[src/rtl/video_pixel_out.sv]
// Captures RAM bytes fetched in phi2-low and serialises them into RRGGBB pixels, with syncs re-timed to match.
// Optional macro VIDEO_BORDER_COLOR_EN adds a border colour register shown during non-sync blanking.
module video_pixel_out #(
  parameter int SYNC_DELAY = 2,
  parameter int COLOR_BITS = 6
) (
  input  logic                  master_clock,
  input  logic                  reset,
  input  logic                  phi2,
  input  logic [7:0]            ram_data,
  input  logic                  hsync_in,
  input  logic                  vsync_in,
  input  logic                  visible_in,
  input  logic                  mode_hi,
  input  logic                  reg_we,
  input  logic [1:0]            reg_sel,
  input  logic [COLOR_BITS-1:0] reg_data,
  output logic [COLOR_BITS-1:0] rgb,
  output logic                  hsync_out,
  output logic                  vsync_out
);

  typedef enum logic [1:0] {PH_IDLE, PH_A, PH_B, PH_HOLD} phase_t;

  phase_t                phase_q, phase_d;
  logic [7:0]            cap_q, cap_d;
  logic                  mode_q, mode_d;
  logic [COLOR_BITS-1:0] pix_q, pix_d;
  logic [COLOR_BITS-1:0] fg_q, fg_d;
  logic [COLOR_BITS-1:0] bg_q, bg_d;
  logic [SYNC_DELAY-1:0] hs_q, hs_d;
  logic [SYNC_DELAY-1:0] vs_q, vs_d;
  logic [SYNC_DELAY-1:0] vis_q, vis_d;
`ifdef VIDEO_BORDER_COLOR_EN
  logic [COLOR_BITS-1:0] border_q, border_d;
`endif

  always_comb begin
    phase_d = phase_q;
    cap_d   = cap_q;
    mode_d  = mode_q;
    if (!phi2) begin
      // A fetch always restarts the pair, even if the previous byte was not finished.
      phase_d = PH_A;
      cap_d   = ram_data;
      mode_d  = mode_hi;
    end else begin
      case (phase_q)
        PH_A:    phase_d = PH_B;
        PH_B:    phase_d = PH_HOLD;
        default: phase_d = phase_q;
      endcase
    end
  end

  always_comb begin
    pix_d = pix_q;
    case (phase_q)
      PH_IDLE: pix_d = '0;
      PH_A:    pix_d = mode_q ? (cap_q[7] ? fg_q : bg_q) : cap_q[COLOR_BITS-1:0];
      PH_B:    pix_d = mode_q ? (cap_q[6] ? fg_q : bg_q) : cap_q[COLOR_BITS-1:0];
      default: pix_d = pix_q;
    endcase
  end

  always_comb begin
    fg_d = fg_q;
    bg_d = bg_q;
`ifdef VIDEO_BORDER_COLOR_EN
    border_d = border_q;
`endif
    if (reg_we) begin
      case (reg_sel)
        2'd0:    fg_d = reg_data;
        2'd1:    bg_d = reg_data;
`ifdef VIDEO_BORDER_COLOR_EN
        2'd2:    border_d = reg_data;
`endif
        default: ;
      endcase
    end
  end

  always_comb begin
    hs_d  = hs_q;
    vs_d  = vs_q;
    vis_d = vis_q;
    hs_d[0]  = hsync_in;
    vs_d[0]  = vsync_in;
    vis_d[0] = visible_in;
    for (int i = 1; i < SYNC_DELAY; i++) begin
      hs_d[i]  = hs_q[i-1];
      vs_d[i]  = vs_q[i-1];
      vis_d[i] = vis_q[i-1];
    end
  end

  always_ff @(posedge master_clock) begin
    if (reset) begin
      phase_q <= PH_IDLE;
      cap_q   <= '0;
      mode_q  <= 1'b0;
      pix_q   <= '0;
      fg_q    <= '1;
      bg_q    <= '0;
      hs_q    <= '1;
      vs_q    <= '1;
      vis_q   <= '0;
`ifdef VIDEO_BORDER_COLOR_EN
      border_q <= '0;
`endif
    end else begin
      phase_q <= phase_d;
      cap_q   <= cap_d;
      mode_q  <= mode_d;
      pix_q   <= pix_d;
      fg_q    <= fg_d;
      bg_q    <= bg_d;
      hs_q    <= hs_d;
      vs_q    <= vs_d;
      vis_q   <= vis_d;
`ifdef VIDEO_BORDER_COLOR_EN
      border_q <= border_d;
`endif
    end
  end

  assign hsync_out = hs_q[SYNC_DELAY-1];
  assign vsync_out = vs_q[SYNC_DELAY-1];

  // Blanking is decided from the last pipeline stage so it lines up with the delayed syncs.
  always_comb begin
    rgb = pix_q;
    if (!vis_q[SYNC_DELAY-1]) begin
      rgb = '0;
`ifdef VIDEO_BORDER_COLOR_EN
      if (hs_q[SYNC_DELAY-1] && vs_q[SYNC_DELAY-1]) rgb = border_q;
`endif
    end
  end

endmodule

[config.mk]
export PLATFORM = asap7
export DESIGN_NAME = video_pixel_out
export DESIGN_NICKNAME = d
export VERILOG_FILES = /design/src/rtl/video_pixel_out.sv
export SDC_FILE = /design/constraint.sdc
export NUM_CORES = 1
export LEC_CHECK = 0
export BUFFER_PORTS_ARGS = -buffer_cell BUFx4_ASAP7_75t_R
export CORE_MARGIN = 1
export CORE_UTILIZATION = 50
export CORNER = WC
export CTS_CLUSTER_SIZE = 25
export DETAILED_ROUTE_END_ITERATION = 6
export PLACE_DENSITY = 0.81
export SLEW_MARGIN = 10
export SYNTH_ARGS = -nofsm -noshare
export SYNTH_HDL_FRONTEND = slang
export SYNTH_SLANG_ARGS = --single-unit
[constraint.sdc]
# times in ps, capacitances in fF
create_clock -name master_clock -period 340 [get_ports master_clock]
set_clock_uncertainty 15 [all_clocks]
set_input_delay 34 -clock master_clock [delete_from_list [all_inputs] [get_ports master_clock]]
set_output_delay 34 -clock master_clock [all_outputs]
set_load 1 [all_outputs]
==> out/results.tsv, run 1 <==
stage	metric	value	unit
synthesis	synth-async-reset-ratio	0	%
sta	timing.final.max_slew_violations	0	
route	wl	403	um
synthesis	syn_nets	195	
synthesis	synth_area_leader_cell	DFFHQNx1	
finish	antenna_cells	0	
synthesis	avgSynthCellArea	0.136	sq um
floorplanning	die_x	8.82	um
floorplanning	rows	24	
synthesis	synth_seq_cells	35	
job	drv_cap	0	
sta	tns	0	ps
power_and_ir_drop	ir_drop	1.93	mV
route	ant_nets	0	
synthesis	synthTopCellsByArea	DFFHQNx1 44%, NAND2x1 8.3%, OA211x2 8.0%, OR2x2 6.8%, OA22x2 5.0%	
route	drt-initial-drc-count	19	
global_route	grt_pass1_vias	1547	
sta	hold_ws	10.9	ps
floorplanning	coreArea	43.7	sq um
synthesis	ys_types	17	
route	dr_wl_m3	202	um
power_and_ir_drop	clkPwrFrac	30.5	%
route	routedWlPerCell	1.58	um
synthesis	synth_area	23.3	sq um
sta	max_freq	3050	MHz
route	wl_m4	26	um
worst_setup_path	path_max_fanout	6	
route	m2_length	146	um
power_and_ir_drop	power_frac_comb	15.2	%
worst_setup_path	cp-end-kind	flip-flop	
clocking	cts_made_buffers	5	
power_and_ir_drop	p_leak	340	nW
power_and_ir_drop	switching_power	0.0000470	W
placement	dp.cells	228	
placement	dp_hpwl	298	um
finish	instances_no_fill	255	
global_route	overflow	0	
worst_setup_path	cp.arrival	368	ps
route	dr.max_layer_used	M5	
sta	finalSetupViolCount	0	
sta	finalCriticalPeriod	327	ps
worst_setup_path	cp_data_required_time	381	ps
route	drtPass1Iterations	3	
clocking	cts_sinks	35	
clocking	cts_buffer_depth	2	
sta	period_share	96.3	%
global_route	grt_max_degree	21	
finish	nets	230	
power_and_ir_drop	swShare	24.5	%
finish	utilization	63.6	%
clocking	clkLatencyLatePin	78	ps
power_and_ir_drop	intPower	0.000145	W
power_and_ir_drop	p_per_area	6900	nW/um^2
route	avgViaCountPerCell	6.03	
power_and_ir_drop	share_seq_of_total_power	54.3	%
synthesis	synth_top_area_share	43.9	%
outcome	status	complete, no violations	
floorplanning	ios	32	
synthesis	synth_warnings	1	
min_path	min_path_type	input port to flip-flop	
route	via_count	1537	
finish	finalInstanceArea	27.8	sq um
worst_setup_path	cp-start-kind	flip-flop	
sta	finalHoldViolCount	0	
global_route	grt_pass1_wl	660	um
sta	slew_headroom	39.7	%
placement	portBuffers	31	
clocking	cts-root-buf	BUFx2	
global_route	grt_usage	6.89	%
synthesis	synthCells	171	
clocking	cts_tree	done	
floorplanning	die_area	77.8	sq um
sta	worst_pin_slew	193	ps
floorplanning	chipHeight	8.82	um
finish	drive_above_1_share	54.1	%
sta	rsz0062_at_grt	false	
route	drc	0	
synthesis	synth_common_cells	35 x DFFHQNx1, 22 x NAND2x1, 18 x OR2x2, 16 x OA211x2, 14 x BUFx2	
placement	place_area	25.6	sq um
synthesis	yosysSeqAreaShare	43.9	%
finish	fillers	212	
clocking	cts_max_level	2	
floorplanning	initial_core_util	53.2	%
finish	area_growth_syn_to_layout	19.6	%
synthesis	synth_ff_type	DFFHQNx1	
synthesis	synth.most_common_cell	DFFHQNx1	
placement	place.gp.congestion	0.505	
clocking	clk_pin_slew_worst_paths	54	ps
worst_setup_path	setup.worst_path.class	flip-flop to flip-flop	
==> cells by family after synthesis <==
group	synth area share [%]
AND/OR/NAND/NOR	19.2
buffers and inverters	12.1
AO/OA/AOI/OAI	24.8
flip-flops	43.9
==> metrics by stage <==
step                      power [W]  setup slack (ps)
after floorplan            0.000130              35.6
after global placement     0.000133              28.6
after detailed placement   0.000134              20.2
after CTS                  0.000191              13.5
after global routing       0.000197              2.06
final                      0.000192              12.5
==> final timing paths <==
check,from,end,slack [ps],cells past startpoint
worst min-delay path,reset,fg_q[5],11,3
worst min register to register,vs_q[0],vs_q[1],53,1
worst max-delay path,phase_q[1],pix_q[1],13,5
worst max register to register,phase_q[1],pix_q[1],13,5
==> state kept, by name, summed over array words and instances, names as in the netlist <==
name,cells
mode_q,1
hs_q,2
vs_q,2
vis_q,2
phase_q,2
cap_q,8
pix_q,6
bg_q,6
fg_q,6
==> repair_timing <==
item	in CTS	in global routing
setup buffers	0	0
endpoints found under the setup margin	2	1
endpoints found under the hold margin	21	2
hold buffers	17	2
resized for setup	1	1
pin swaps	0	1
==> power by group through the flow <==
stage | clock network (W) | registers, W | logic (W)
6_report | 0.0000585 | 0.000104 | 0.0000292
5_1_grt | 0.0000618 | 0.000105 | 0.0000304
4_1_cts | 0.0000584 | 0.000104 | 0.0000288
3_5_place_dp | 0 | 0.000108 | 0.0000261
3_3_place_gp | 0 | 0.000108 | 0.0000253
2_1_floorplan | 0 | 0.000108 | 0.0000227
==> placed cells by master (no fill, tap or decap) <==
| cell type | count |
|---|---|
| AND2x2 | 1 |
| AO21x1 | 13 |
| BUFx10 | 1 |
| BUFx2 | 26 |
| BUFx4 | 30 |
| BUFx4f | 2 |
| DFFHQNx1 | 34 |
| DFFHQNx2 | 1 |
| INVx1 | 11 |
| INVx3 | 1 |
| NAND2x1 | 22 |
| NOR2x1 | 8 |
| OA211x2 | 16 |
| OA21x2 | 7 |
| OA22x2 | 8 |
| OAI22x1 | 6 |
| OR2x2 | 18 |
| OR3x1 | 1 |
| OR3x2 | 1 |
==> cell type report <==
type                       instances  area [sq um]  area share, %
clock inverter                     1        0.0729          0.262
timing repair buffer              52          4.71           16.9
inverter                          11         0.481           1.73
clock buffer                       7         0.685           2.46
sequential                        35          10.2           36.8
multi-input combinational        101          10.2           36.8
tap                               48          1.40           5.03
==> metal layers <==
layer,track usage [%],vias up
M7,0,-
M2,12.8,819
M3,14.0,63
M6,0,0
M4,3.03,26
M1,-,629
M5,3.84,0
==> critical path, stage by stage, from the launching register on <==
cell,delay (ps)
DFFHQNx1,110
INVx1,40
NAND2x1,22
OA22x2,55
OA22x2,45
OAI22x1,21
Note: power is estimated with default switching activity, not from simulation.
==> inputs of run 2 (changes only) <==
CTS_BUF_LIST = BUFx4_ASAP7_75t_R   (was default)
==> run 2 against run 1 <==
Cell count down 1.2%; wire length down 1.2%; setup slack better by 4.1 ps; count of clock-buffer cells in the layout down 2; power down 1.9%; via count down 0.85%; sequential cell count unchanged; utilization down 0.67 points; critical endpoint is now pix_q[4]; critical path depth unchanged; first-iteration DRC count down 58%.
==> out/results.tsv, run 2 (synthesis gave the netlist of run 1 again) <==
stage	metric	value	unit	change
outcome	status	complete, no violations		
global_route	grt_pass1_vias	1542		-0.32%
clocking	post-cts-setup-buffers	0		unchanged
route	m2_length	147	um	+0.68%
finish	layout_common_cells	36 x BUFx4, 34 x DFFHQNx1, 22 x NAND2x1		
finish	final_common_cell	BUFx4		
clocking	clkLatencyLatePin	79	ps	+2 ps
route	drc	0		unchanged
global_route	m2_usage	12.4	%	-0.38 points
worst_setup_path	cp.arrival	366	ps	-2 ps
floorplanning	coreArea	43.7	sq um	unchanged
finish	area_growth_syn_to_layout	18.3	%	
route	drt-initial-drc-count	8		-11
placement	portBuffers	31		unchanged
sta	tns	0	ps	unchanged
clocking	cts_made_buffers	5		unchanged
finish	fillers	213		+0.47%
worst_setup_path	cp_slowest_cell	DFFHQNx1		
floorplanning	die_x	8.82	um	unchanged
floorplanning	initial_core_util	53.2	%	unchanged
power_and_ir_drop	ir_drop	1.59	mV	-18%
sta	rsz0062_at_grt	false		
worst_setup_path	setup.worst_path.class	flip-flop to flip-flop		
finish	top_register	cap_q		
worst_setup_path	cp-end-kind	flip-flop		
job	drv_cap	0		unchanged
route	ant_nets	0		unchanged
global_route	grt_usage	6.70	%	-0.19 points
sta	finalCriticalPeriod	323	ps	-4.15 ps
route	drtPass1Iterations	3		unchanged
route	dr_wl_m3	201	um	-0.50%
global_route	use_m4	2.77	%	-0.27 points
route	routedWlPerCell	1.58	um	about the same
worst_setup_path	cp-start-kind	flip-flop		
placement	dp_hpwl	298	um	unchanged
sta	period_share	95.1	%	-1.2 points
power_and_ir_drop	p_per_area	6850	nW/um^2	-0.82%
worst_setup_path	path_max_fanout	6		unchanged
clocking	cts_buffer_depth	2		unchanged
finish	largest_register_ff_count	8		unchanged
sta	hold_ws	4.67	ps	-6.19 ps
finish	seqCellArea	10.2	sq um	unchanged
worst_setup_path	worst_path_most_repeated_cell	OA22x2		
floorplanning	rows	24		unchanged
worst_setup_path	cpPeakStageDelay	105	ps	-5 ps
route	wl_m4	25	um	-3.8%
placement	place.gp.congestion	0.505		unchanged
global_route	overflow	0		unchanged
finish	antenna_cells	0		unchanged
route	wl	398	um	-1.2%
floorplanning	chipHeight	8.82	um	unchanged
sta	finalHoldViolCount	0		unchanged
sta	finalSetupViolCount	0		unchanged
power_and_ir_drop	p_leak	336	nW	-1.3%
floorplanning	die_area	77.8	sq um	unchanged
worst_setup_path	path_cells	INVx1 > NAND2x1 > OA22x2 > OA22x2 > OAI22x1		
sta	timing.final.max_slew_violations	0		unchanged
global_route	grt_pass1_wl	648	um	-1.8%
clocking	cts_sinks	35		unchanged
min_path	min_path_type	input port to flip-flop		
clocking	cts_max_level	2		unchanged
sta	worst_pin_slew	196	ps	+2.89 ps
sta	slew_headroom	38.8	%	-0.90 points
finish	multiInputGateArea	10.2	sq um	unchanged
sta	max_freq	3090	MHz	+1.3%
finish	nets	227		-1.3%
finish	drive_above_1_share	53.4	%	-0.67 points
clocking	cts-root-buf	BUFx4		
global_route	grt_max_degree	21		unchanged
route	via_count	1524		-0.85%
global_route	busiest_layer	M3		
global_route	use_m3	14.1	%	+0.082 points
worst_setup_path	cp_data_required_time	383	ps	+2 ps
clocking	clk_pin_slew_worst_paths	33	ps	-20 ps
floorplanning	ios	32		unchanged
clocking	cts_tree	done		
route	avgViaCountPerCell	6.05		+0.33%
## run 2: changes by cell type in the layout (fill, tap and decap cells not counted), sizes merged
| cell | delta |
|---|---|
| INV | +2 |
| BUF | -5 |
## run 2: metrics by stage
| stage | area, sq um | utilization (%) | worst slack (ps) | power [W] | cells |
|---|---|---|---|---|---|
| after floorplan | 23.3 | - | 35.6 | 0.000130 | 171 |
| after global placement | 25.6 | 58.6 | 28.6 | 0.000133 | 228 |
| after detailed placement | 25.6 | 58.6 | 20.2 | 0.000134 | 228 |
| after CTS | 27.5 | 62.9 | 0.183 | 0.000189 | 252 |
| after global routing | 27.5 | 62.9 | 7.85 | 0.000193 | 252 |
| final | 27.5 | 62.9 | 16.7 | 0.000188 | 252 |
## run 2: power by group
| part | internal, W | leakage (nW) | switching [W] | total (W) |
|---|---|---|---|---|
| clock network | 0.0000229 | 10.7 | 0.0000320 | 0.0000550 |
| logic | 0.0000171 | 223 | 0.0000114 | 0.0000287 |
| registers | 0.000101 | 102 | 0.00000350 | 0.000105 |
## run 2: worst max-delay path: cells and delay by family, from the launching register on
kind,cells,cell delay (ps)
flops,1,105
compound gates,3,120
buf+inv,1,39
simple gates,1,22
## run 2: metal layers
metal	vias up	share of wire, %
M6	0	0
M3	63	51
M2	812	37
M1	623	-
M5	0	6.0
M7	-	0
M4	26	6.3
## run 2: timing repair
action	in CTS	in global routing
hold buffers	16	0
setup endpoints to repair	0	6
hold endpoints to repair	21	0
gates resized for setup	0	1
## run 2: area by class of cell
class,instances,share of cell area [%]
Clock buffer,5,1.85
Tap cell,48,5.09
Inverter,11,1.75
Clock inverter,3,0.689
Timing Repair Buffer,49,16.3
Sequential cell,35,37.1
Multi-Input combinational cell,101,37.2
## run 2: path summary, 6_finish.rpt
| path | slack [ps] | end | from | cells past startpoint |
|---|---|---|---|---|
| setup / recovery | 17 | pix_q[4] | phase_q[1] | 5 |
| hold / removal | 5 | vis_q[0] | visible_in | 3 |
| setup reg to reg | 17 | pix_q[4] | phase_q[1] | 5 |
| hold reg to reg | 53 | vs_q[1] | vs_q[0] | 1 |
